File: src/rtl/ddr3_app_arbiter.sv
// ddr3_app_arbiter: two-requester (write/read) command arbiter in front of a
// DDR3 MIG user interface. One command is in flight at a time: IDLE picks a
// requester and registers the MIG command; ISSUE holds it until app_rdy, then
// acknowledges the winner with a one-cycle combinational pulse.
// Acquisition mode gives writes strict priority; otherwise a round-robin with
// a run limit of MAX_RUN grants applies.
// Optional feature macro: DDR3_APP_ARB_STATS_EN (command/stall statistics).
module ddr3_app_arbiter #(
  parameter int MAX_RUN = 8
) (
  input  logic        clk,
  input  logic        reset_n,
  input  logic        init_calib_complete,
  input  logic        acq_enabled,
  input  logic        wr_app_en,
  input  logic [25:0] wr_addr,
  output logic        wr_app_rdy,
  input  logic        rd_app_en,
  input  logic [25:0] rd_addr,
  output logic        rd_app_rdy,
  output logic [26:0] app_addr,
  output logic [2:0]  app_cmd,
  output logic        app_en,
  input  logic        app_rdy,
  output logic [31:0] wr_cmd_cnt,
  output logic [31:0] rd_cmd_cnt,
  output logic [31:0] stall_cnt
);

  typedef enum logic [0:0] {
    ST_IDLE  = 1'b0,
    ST_ISSUE = 1'b1
  } state_t;

  localparam logic [7:0] MAX_RUN_C = 8'(MAX_RUN);
  localparam logic [2:0] CMD_WR    = 3'b000;
  localparam logic [2:0] CMD_RD    = 3'b001;

  state_t      state_q, state_d;
  logic        app_en_q, app_en_d;
  logic [26:0] app_addr_q, app_addr_d;
  logic [2:0]  app_cmd_q, app_cmd_d;
  logic        gnt_wr_q, gnt_wr_d;     // requester owning the in-flight command
  logic        last_wr_q, last_wr_d;   // requester granted most recently
  logic [7:0]  run_cnt_q, run_cnt_d;
  logic        armed_q;                // blocks grants on the first edge after reset

  logic        pick_wr_s;
  logic        req_any_s;
  logic        accept_s;
  logic        wr_ack_s;
  logic        rd_ack_s;

  assign req_any_s = wr_app_en | rd_app_en;
  assign accept_s  = (state_q == ST_ISSUE) & app_rdy;

  // Choose the requester that would win if a grant is made this cycle.
  always_comb begin
    pick_wr_s = 1'b1;
    if (wr_app_en && rd_app_en) begin
      if (acq_enabled) begin
        pick_wr_s = 1'b1;
      end else if (run_cnt_q >= MAX_RUN_C) begin
        pick_wr_s = ~last_wr_q;
      end else begin
        pick_wr_s = last_wr_q;
      end
    end else begin
      pick_wr_s = wr_app_en;
    end
  end

  // Next-state, command register and acknowledge logic of the issue FSM.
  always_comb begin
    state_d    = state_q;
    app_en_d   = app_en_q;
    app_addr_d = app_addr_q;
    app_cmd_d  = app_cmd_q;
    gnt_wr_d   = gnt_wr_q;
    last_wr_d  = last_wr_q;
    run_cnt_d  = run_cnt_q;
    wr_ack_s   = 1'b0;
    rd_ack_s   = 1'b0;
    case (state_q)
      ST_IDLE: begin
        if (armed_q && init_calib_complete && req_any_s) begin
          state_d    = ST_ISSUE;
          app_en_d   = 1'b1;
          gnt_wr_d   = pick_wr_s;
          app_addr_d = pick_wr_s ? {1'b0, wr_addr} : {1'b0, rd_addr};
          app_cmd_d  = pick_wr_s ? CMD_WR : CMD_RD;
        end else begin
          app_en_d = 1'b0;
        end
      end
      ST_ISSUE: begin
        if (app_rdy) begin
          wr_ack_s  = gnt_wr_q;
          rd_ack_s  = ~gnt_wr_q;
          state_d   = ST_IDLE;
          app_en_d  = 1'b0;
          last_wr_d = gnt_wr_q;
          if (gnt_wr_q == last_wr_q) begin
            run_cnt_d = (run_cnt_q >= MAX_RUN_C) ? MAX_RUN_C : (run_cnt_q + 8'd1);
          end else begin
            run_cnt_d = 8'd1;
          end
        end else begin
          app_en_d = 1'b1;
        end
      end
      default: begin
        state_d  = ST_IDLE;
        app_en_d = 1'b0;
      end
    endcase
  end

  // FSM state and registered MIG command outputs.
  always_ff @(posedge clk or negedge reset_n) begin
    if (!reset_n) begin
      state_q    <= ST_IDLE;
      app_en_q   <= 1'b0;
      app_addr_q <= 27'd0;
      app_cmd_q  <= 3'b000;
      gnt_wr_q   <= 1'b1;
      last_wr_q  <= 1'b1;
      run_cnt_q  <= 8'd0;
      armed_q    <= 1'b0;
    end else begin
      state_q    <= state_d;
      app_en_q   <= app_en_d;
      app_addr_q <= app_addr_d;
      app_cmd_q  <= app_cmd_d;
      gnt_wr_q   <= gnt_wr_d;
      last_wr_q  <= last_wr_d;
      run_cnt_q  <= run_cnt_d;
      armed_q    <= 1'b1;
    end
  end

  assign app_en     = app_en_q;
  assign app_addr   = app_addr_q;
  assign app_cmd    = app_cmd_q;
  assign wr_app_rdy = wr_ack_s;
  assign rd_app_rdy = rd_ack_s;

`ifdef DDR3_APP_ARB_STATS_EN
  logic [31:0] wr_cnt_q, wr_cnt_d;
  logic [31:0] rd_cnt_q, rd_cnt_d;
  logic [31:0] stall_q, stall_d;

  function automatic logic [31:0] sat_inc32(input logic [31:0] v, input logic en);
    if (en && (v != 32'hFFFF_FFFF)) begin
      return v + 32'd1;
    end else begin
      return v;
    end
  endfunction

  // Saturating statistics: accepted writes/reads and back-pressure cycles.
  always_comb begin
    wr_cnt_d = sat_inc32(wr_cnt_q, accept_s & gnt_wr_q);
    rd_cnt_d = sat_inc32(rd_cnt_q, accept_s & ~gnt_wr_q);
    stall_d  = sat_inc32(stall_q, app_en_q & ~app_rdy);
  end

  // Statistics counter registers.
  always_ff @(posedge clk or negedge reset_n) begin
    if (!reset_n) begin
      wr_cnt_q <= 32'd0;
      rd_cnt_q <= 32'd0;
      stall_q  <= 32'd0;
    end else begin
      wr_cnt_q <= wr_cnt_d;
      rd_cnt_q <= rd_cnt_d;
      stall_q  <= stall_d;
    end
  end

  assign wr_cmd_cnt = wr_cnt_q;
  assign rd_cmd_cnt = rd_cnt_q;
  assign stall_cnt  = stall_q;
`else
  assign wr_cmd_cnt = 32'd0;
  assign rd_cmd_cnt = 32'd0;
  assign stall_cnt  = 32'd0;
`endif

endmodule

File: config.mk
export PLATFORM = asap7
export DESIGN_NAME = ddr3_app_arbiter
export DESIGN_NICKNAME = d
export VERILOG_FILES = /design/src/rtl/ddr3_app_arbiter.sv
export SDC_FILE = /design/constraint.sdc
export NUM_CORES = 1
export LEC_CHECK = 0
export ABC_AREA = 1
export ABC_CLOCK_PERIOD_IN_PS = 850
export BUFFER_PORTS_ARGS = -buffer_cell BUFx2_ASAP7_75t_R
export CAP_MARGIN = 10
export CORE_ASPECT_RATIO = 0.75
export CORE_UTILIZATION = 30
export CORNER = WC
export DETAILED_ROUTE_END_ITERATION = 12
export MAX_ROUTING_LAYER = M5
export PLACE_DENSITY_LB_ADDON = 0.15
export SYNTH_ARGS = -nofsm -noshare
export SYNTH_HDL_FRONTEND = slang
export SYNTH_SLANG_ARGS = --single-unit
export TNS_END_PERCENT = 1
File: constraint.sdc
# times in ps, capacitances in fF
create_clock -name clk -period 850 [get_ports clk]
set_input_delay 127.5 -clock clk [delete_from_list [all_inputs] [get_ports clk]]
set_output_delay 127.5 -clock clk [all_outputs]
set_load 5 [all_outputs]
# Yosys cells after proc, flatten, opt, wreduce, memory -nomap -nowiden
# Index checks and enable logic that the tools add are counted.
# W data, S select, Z words.
[totals] reg_bits=42 input_bits=59 out_inout_bits=129 wordCells=33
[op_classes] addsub=1 n_lt_le_gt_ge=1 n_eq_ne=1 n_mux=14 bitwise_logic=4 reduce_logical=5
[ops] operator="$mux W26" count=1
[ops] operator="$mux W8" count=2
[ops] operator="$mux W1" count=10
[ops] operator="$add A8 B1 Y8 const B" count=1
[ops] operator="$ge A8 B4 Y1 const B" count=1
[ops] operator="$reduce_and A2 Y1" count=2
[ops] operator="$logic_and A1 B1 Y1" count=3
[ops] operator="$not A1 Y1" count=3
[ops] operator="$pmux W1 S2" count=1
[ops] operator="$eq A1 B1 Y1" count=1
[ops] operator="$or A1 B1 Y1" count=1

# Depth between registers and ports, before layout
# Gate-level depths: netlist of run 1.
[depth] depth_word=5 depth_mapped=8 mapped_depth_nobuf=6

# Least setup slack after synthesis of run 1
# Ideal clock, no wire load.
[synth_path] path_type="register -> register" startpoint="reg app_en (netlist name)" endpoint="reg app_addr_q[10] (netlist: app_addr[10])" setup_ps=37.0 arrival_time_ps=358.6 required_time_ps=813.0 slack_ps=454.4 stages_incl_launch_ff=9 n_path_buf=2 period_less_slack_ps=395.6 cell_sequence="DFFASRHQNx1 -> INVx4 -> NOR2x2 -> NAND3x2 -> BUFx3 -> BUFx2 -> AND2x2 -> AOI21x1 -> NAND2x2"
[synth_rtl] element="end signal: assignment" line="133" rtl="app_addr_q <= app_addr_d;"
[synth_rtl] element="end: declaration" line="41" rtl="logic [26:0] app_addr_q, app_addr_d;"

==> results of run 1 <==
-- stage by stage --
| stage | hold WS, ps | instance area, um^2 |
|---|---|---|
| finish | 63.7 | 45.2 |
| detailed placement | 96.9 | 44.2 |
| CTS | 62.9 | 45.2 |
| global placement | 95.8 | 44.2 |
| global route | 61.8 | 45.2 |
| floorplan | 84.7 | 43.6 |
-- Yosys cell counts --
| cell | n |
|---|---|
| AND2x2_ASAP7_75t_R | 27 |
| AND3x1_ASAP7_75t_R | 2 |
| AO21x1_ASAP7_75t_R | 4 |
| AOI21x1_ASAP7_75t_R | 29 |
| AOI22x1_ASAP7_75t_R | 1 |
| BUFx2_ASAP7_75t_R | 101 |
| BUFx3_ASAP7_75t_R | 1 |
| BUFx6f_ASAP7_75t_R | 4 |
| DFFASRHQNx1_ASAP7_75t_R | 35 |
| INVx1_ASAP7_75t_R | 32 |
| INVx4_ASAP7_75t_R | 1 |
| NAND2x1_ASAP7_75t_R | 31 |
| NAND2x2_ASAP7_75t_R | 26 |
| NAND3x1_ASAP7_75t_R | 1 |
| NAND3x2_ASAP7_75t_R | 1 |
| NOR2x1_ASAP7_75t_R | 4 |
| NOR2x2_ASAP7_75t_R | 1 |
| OA211x2_ASAP7_75t_R | 1 |
| OAI21x1_ASAP7_75t_R | 3 |
| OR2x2_ASAP7_75t_R | 1 |
| OR3x1_ASAP7_75t_R | 1 |
| OR4x1_ASAP7_75t_R | 1 |
| TIEHIx1_ASAP7_75t_R | 1 |
| TIELOx1_ASAP7_75t_R | 1 |
| XNOR2x2_ASAP7_75t_R | 1 |
| XOR2x2_ASAP7_75t_R | 1 |
-- kinds of logic after synthesis --
logic type	synth area share, %
simple gates	27.2
xor+xnor	0.848
buf+inv	25.2
compound gates	11.5
other cells	0.231
flops	35.1
-- state kept, by name, summed over array words and instances (netlist names) --
register	cells
armed_q	1
gnt_wr_q	1
run_cnt_q	4
app_en	1
last_wr_q	1
app_addr	26
app_cmd	1
-- final cells by class --
type,count,area (um^2)
Clock inverter,1,0.0875
Multi-Input combinational cell,136,14.9
Tie cell,135,5.90
Sequential cell,35,13.3
Timing Repair Buffer,90,6.59
Fill cell,680,76.8
Inverter,33,1.49
Tap cell,70,2.04
Clock buffer,7,0.860
-- placed cells by master, fill, tap and decap left out --
master / instances
AND2x2_ASAP7_75t_R: 27
AND3x1_ASAP7_75t_R: 2
AO21x1_ASAP7_75t_R: 4
AOI21x1_ASAP7_75t_R: 29
AOI22x1_ASAP7_75t_R: 1
BUFx2_ASAP7_75t_R: 88
BUFx3_ASAP7_75t_R: 2
BUFx4_ASAP7_75t_R: 5
BUFx8_ASAP7_75t_R: 2
DFFASRHQNx1_ASAP7_75t_R: 35
INVx1_ASAP7_75t_R: 32
INVx4_ASAP7_75t_R: 2
NAND2x1_ASAP7_75t_R: 31
NAND2x2_ASAP7_75t_R: 26
NAND3x1_ASAP7_75t_R: 1
NAND3x2_ASAP7_75t_R: 1
NOR2x1_ASAP7_75t_R: 4
NOR2x2_ASAP7_75t_R: 1
OA211x2_ASAP7_75t_R: 1
OAI21x1_ASAP7_75t_R: 3
OR2x2_ASAP7_75t_R: 1
OR3x1_ASAP7_75t_R: 1
OR4x1_ASAP7_75t_R: 1
TIEHIx1_ASAP7_75t_R: 36
TIELOx1_ASAP7_75t_R: 99
XNOR2x2_ASAP7_75t_R: 1
XOR2x2_ASAP7_75t_R: 1
-- worst min path at each step --
stage / startpoint / endpoint
floorplan: reset_n / gnt_wr_q
global placement: app_en / app_en
detailed placement: app_en / app_en
CTS: app_rdy / app_en
global route: app_rdy / app_en
finish: app_rdy / app_en
-- worst register-to-register path, delay by kind of cell (launching register included) --
kind,cells,stage delay (ps)
AOI/OAI and AO/OA,1,101
DFF,1,117
buffers and inverters,2,117
and+or+nand+nor,4,191
-- power groups by stage --
stage / registers (mW) / clock network [mW] / logic (mW)
CTS: 0.0544 / 0.0288 / 0.0871
detailed placement: 0.0553 / 0 / 0.0868
global placement: 0.0551 / 0 / 0.0868
global route: 0.0548 / 0.0302 / 0.0908
floorplan: 0.0545 / 0 / 0.0753
finish: 0.0542 / 0.0282 / 0.0864
-- layer usage --
metal	vias to the layer above	GRT usage [%]	routed length, um
M7	-	-	0
M1	953	-	-
M6	0	-	0
M2	1238	12.7	332
M5	0	3.82	105
M3	232	8.35	290
M4	120	2.79	82
==> out/qor_table.md, run 1 <==
| Quantity | This run |
| --- | --- |
| Area growth, synth to finish | 19.5% |
| Areal power density over the cells | 3740 nW/um^2 |
| Post-DP HPWL | 661 um |
| Time the final worst path needs with I/O delays and setup | 531 ps |
| Library cell with the largest summed area after synthesis | DFFASRHQNx1_ASAP7_75t_R |
| IO buf count | 88 |
| Total power of the final layout | 0.169 mW |
| Clk sinks | 35 |
| Gp weighted congestion | 0.562 |
| Antenna diodes | 0 |
| #FFs+latches synth | 35 |
| Cell Count Post-Placement | 499 |
| Type of origin of the critical path | register |
| Startpoint of the lowest-slack register-to-register path | app_en |
| Area inside the core boundary | 122 um^2 |
| RSZ-0062 raised after global routing | no |
| Switching Fraction | 44.5% |
| Final worst clock skew | 4.20 ps |
| Starting DRT DRC Count | 25 |
| Maximum buffer depth of the clock tree | 2 |
| Portion of total power attributed to sequential cells | 32.1% |
| 1st-pass router iterations | 2 |
| Per-cell via count in the routed design | 5.02 |
| Internal Pwr Total | 0.0933 mW |
| Post-synth top area share | 35.1% |
| Number of cells on the worst hold path | 2 |
| TritonCTS clock tree | built |
| Postcts setup bufs | 0 |
| Post-detailed-routing wire length | 810 um |
| Total vias in the final route | 2,543 |
| IO Pins | 188 |
| CP delay by family, top | simple AND/OR/NAND/NOR gates |
| Critical-path top delay cell | DFFASRHQNx1_ASAP7_75t_R |
| Data arrival, critical path | 605 ps |
| Measured slew at the worst slew-check pin | 256 ps |
| DRC violation count after routing | 0 |
| Clock network fraction of total power | 16.7% |
| First-pass GRT wire length | 1240 um |
| Worst-Skew Late Latency | 79 ps |
| H-tree levels | 2 |
| Crit end category | register |
| Final Slew Violations | 0 |
| Syn Area/Cell | 0.121 um^2 |
| Aggregate global-route resource usage | 7.19% |
| Crit path buf inv count | 2 |
| Setup slack of the critical path after layout | 319 ps |
| Worst setup path startpoint | app_en |
| Net count reported at finish | 495 |
| Worst-case reg-to-reg path depth | 7 |
| Worst flop-to-flop path endpoint | app_addr[6] |
| Pin count of the biggest net entering global routing | 36 |
| Final clock period utilization by the worst path | 62.5% |
| Leakage power | 371 nW |
| Synthesized cell area | 37.8 um^2 |
| Hold Vio Cnt, Final | 0 |
| CTS-repair resized insts | 0 |
| Data required, critical path | 924 ps |
| # rows | 35 |
| Comb pwr share | 51.2% |
| Sequential area share after synthesis | 35.1% |
| Width of the chip | 15.0 um |
| Maximum frequency from static timing analysis | 1880 MHz |
| Fraction of layout cells with a size suffix above 1 | 36.2% |
| Count of hold buffers inserted by post-cts repair | 0 |
| Kind of path behind the tightest hold check | in2reg |
| Cts bufs inserted | 5 |
| Effective utilization at floorplan | 31.0% |
| Detail-routed net length per standard cell | 1.60 um |
| Warning count from the yosys run | 1 |
| CP endpoint | app_addr[6] |
| Chip height | 11.7 um |
| Vias in the first global route | 2,635 |
| Max-cap violations | 0 |
| Switching component of the power | 0.0752 mW |
| Biggest area contributors in the synthesized netlist | DFFASRHQNx1_ASAP7_75t_R 35%, BUFx2_ASAP7_75t_R 19%, NAND2x2_ASAP7_75t_R 10% |
| Biggest fanout along the worst timing path | 31 |
| Final setup fails | 0 |
| Root Buffer Master | BUFx4_ASAP7_75t_R |
| Max VDD drop | 0.000809 V |
| Final design utilization | 37.0% |
| Type of the worst setup path | reg2reg |
| Crit path largest cell delay | 117 ps |
| Clock transition time at the flip-flop clock pins of the worst setup and hold paths | 33 ps |
| Relative slew margins | 19.9% |
| Worst slack at placement | 272 ps |
| Synth unique cells | 26 |
| Overall overflow remaining after global route | 0 |
| Setup_tns | 0 ps |
| Number of instances in the synthesized netlist | 312 |
| Number of cells on the critical path | 7 |
| DRT antenna net count | 0 |
| Reg-to-reg setup timing slack | 319 ps |
| Final instance count without filler cells | 507 |
| Cell breakdown of the critical path | INVx4, NOR2x2, NAND3x2, AOI21x1, BUFx3, NAND2x1, NAND2x2 |
| Floorplan die area | 175 um^2 |
| Status | completed |
(Power assumes the default switching activity.)
==> run 2, diff against run 1 <==
--- a/config.mk
+++ b/config.mk
@@ -6,7 +6,7 @@
 export NUM_CORES = 1
 export LEC_CHECK = 0
 export ABC_AREA = 1
-export ABC_CLOCK_PERIOD_IN_PS = 850
+export ABC_CLOCK_PERIOD_IN_PS = 440
 export BUFFER_PORTS_ARGS = -buffer_cell BUFx2_ASAP7_75t_R
 export CAP_MARGIN = 10
 export CORE_ASPECT_RATIO = 0.75
==> constraint.sdc (replaced) <==
# times in ps, capacitances in fF
create_clock -name clk -period 440 [get_ports clk]
set_input_delay 66 -clock clk [delete_from_list [all_inputs] [get_ports clk]]
set_output_delay 66 -clock clk [all_outputs]
set_load 5 [all_outputs]
==> out/qor_table.md, run 2 (synthesized netlist as in run 1, its figures left out) <==
| Quantity | This run | vs previous |
| --- | --- | --- |
| Final worst clock skew | 4.85 ps | +0.645 ps |
| Floorplan die area | 175 um^2 | unchanged |
| Startpoint of the lowest-slack register-to-register path | run_cnt_q[3] |  |
| Worst-case reg-to-reg path depth | 6 | -1 |
| Measured slew at the worst slew-check pin | 156 ps | -100 ps |
| Total vias in the final route | 2,565 | +0.87% |
| M2 wire length | 315 um | -5.1% |
| Starting DRT DRC Count | 45 | +80% |
| Per-cell via count in the routed design | 5.02 | about the same |
| Max VDD drop | 0.00161 V | +99% |
| Clk sinks | 35 | unchanged |
| Net count reported at finish | 499 | +0.81% |
| Post-detailed-routing wire length | 827 um | +2.1% |
| Final setup fails | 0 | unchanged |
| IO Pins | 188 | unchanged |
| Hold Vio Cnt, Final | 0 | unchanged |
| Status | completed |  |
| 1st-pass router iterations | 2 | unchanged |
| Worst flop-to-flop path endpoint | app_addr[13] |  |
| Vias in the first global route | 2,569 | -2.5% |
| Max reg flops | 26 | unchanged |
| Root Buffer Master | BUFx4_ASAP7_75t_R |  |
| Worst slack at placement | 52.6 ps | -220 ps |
| Width of the chip | 15.0 um | unchanged |
| Most common cell after layout, fill and taps aside | TIELOx1_ASAP7_75t_R |  |
| Maximum frequency from static timing analysis | 2470 MHz |  |
| Length of routed M4 wiring | 97 um | +18% |
| Detail-routed net length per standard cell | 1.62 um | +1.3% |
| # rows | 35 | unchanged |
| Aggregate global-route resource usage | 7.27% | +0.080 points |
| Count of hold buffers inserted by post-cts repair | 0 | unchanged |
| CP endpoint | wr_app_rdy |  |
| Effective utilization at floorplan | 31.0% | unchanged |
| Clock transition time at the flip-flop clock pins of the worst setup and hold paths | 33 ps | about the same |
| Chip height | 11.7 um | unchanged |
| Gp weighted congestion | 0.574 | +2.2% |
| Final clock period utilization by the worst path | 92.1% |  |
| Antenna diodes | 0 | unchanged |
| Cts bufs inserted | 5 | unchanged |
| Relative slew margins | 51.3% | +31 points |
| Final Slew Violations | 0 | unchanged |
| Overall overflow remaining after global route | 0 | unchanged |
| H-tree levels | 2 | unchanged |
| Highest-count cells in the layout ignoring fill and taps | 99 x TIELOx1_ASAP7_75t_R, 91 x BUFx2_ASAP7_75t_R, 36 x TIEHIx1_ASAP7_75t_R |  |
| Worst setup path startpoint | app_en |  |
| TritonCTS clock tree | built |  |
| Leakage power | 382 nW | +3.0% |
| Time the final worst path needs with I/O delays and setup | 405 ps |  |
| Post-DP HPWL | 682 um | +3.2% |
| Data required, critical path | 374 ps | -550 ps |
| Sum of M3 wire segment lengths after detailed routing | 307 um | +5.9% |
| Type of origin of the critical path | register |  |
| Setup slack of the critical path after layout | 34.7 ps | -284 ps |
| Pin count of the biggest net entering global routing | 28 | -22% |
| Areal power density over the cells | 7140 nW/um^2 | +91% |
| Setup_tns | 0 ps | unchanged |
| Reg-to-reg setup timing slack | 52 ps | -266 ps |
| Area inside the core boundary | 122 um^2 | unchanged |
| Number of fill cells in the layout | 659 | -3.1% |
| Worst-Skew Late Latency | 79 ps | about the same |
| DRC violation count after routing | 0 | unchanged |
| DRT antenna net count | 0 | unchanged |
| Biggest fanout along the worst timing path | 9 | -71% |
| Fraction of layout cells with a size suffix above 1 | 37.0% | +0.81 points |
| Type of the worst setup path | reg2out |  |
| Crit end category | output pin |  |
| Max-cap violations | 0 | unchanged |
| First-pass GRT wire length | 1230 um | -0.89% |
| Area growth, synth to finish | 20.7% |  |
| Kind of path behind the tightest hold check | in2async |  |
| RSZ-0062 raised after global routing | no |  |
| Hold Worst Slack | 2.71 ps | -61.0 ps |
| Maximum buffer depth of the clock tree | 2 | unchanged |
| Data arrival, critical path | 339 ps | -266 ps |
| IO buf count | 88 | unchanged |
-- run 2: power by group --
| group | internal, mW | leakage, nW | switching (mW) |
|---|---|---|---|
| sequential | 0.0932 | 79.7 | 0.0115 |
| combinational | 0.0586 | 287 | 0.108 |
| clock | 0.0296 | 15.8 | 0.0242 |
-- run 2: timing repair --
action | 4_1_cts | 5_1_grt
setup buffers | 0 | 0
resized for setup | 1 | 0
setup endpoints to repair | 1 | 0
-- run 2: worst min path at each step --
stage,start,to
global route,reset_n,app_addr[4]
global placement,app_rdy,app_en
detailed placement,app_rdy,app_en
CTS,reset_n,app_addr[4]
floorplan,reset_n,gnt_wr_q
finish,reset_n,app_addr[4]
-- run 2: final cells by class --
class / instances / area, um^2 / area share (%)
Sequential cell: 35 / 13.3 / 29.1
Tap cell: 70 / 2.04 / 4.47
Clock buffer: 8 / 0.933 / 2.05
Tie cell: 135 / 5.90 / 12.9
Inverter: 33 / 1.49 / 3.26
Multi-Input combinational cell: 136 / 15.0 / 32.9
Timing Repair Buffer: 94 / 7.00 / 15.3
-- run 2: through the flow --
| step | area, um^2 | instances | utilization (%) | power [mW] |
|---|---|---|---|---|
| 5_1_grt | 45.6 | 511 | 37.4 | 0.340 |
| 3_5_place_dp | 44.6 | 503 | 36.6 | 0.275 |
| 6_report | 45.6 | 511 | 37.4 | 0.326 |
| 4_1_cts | 45.6 | 511 | 37.4 | 0.330 |
| 3_3_place_gp | 44.6 | 503 | 36.6 | 0.274 |
| 2_1_floorplan | 43.6 | 445 | - | 0.250 |
-- run 2: worst max-delay path, stage by stage (launching register included) --
cell	delay, ps
DFFASRHQNx1_ASAP7_75t_R	110
INVx4_ASAP7_75t_R	27
NAND2x2_ASAP7_75t_R	43
NOR2x1_ASAP7_75t_R	31
BUFx2_ASAP7_75t_R	47
-- run 2: per-layer routing --
metal  GRT usage (%)  vias to the layer above  share of wire (%)
M3              8.65                      229                 37
M7                 -                        -                  0
M2              11.8                     1256                 38
M5              3.96                        0                 13
M4              3.64                      119                 12
M1                 -                      961                  -
M6                 -                        0                  0
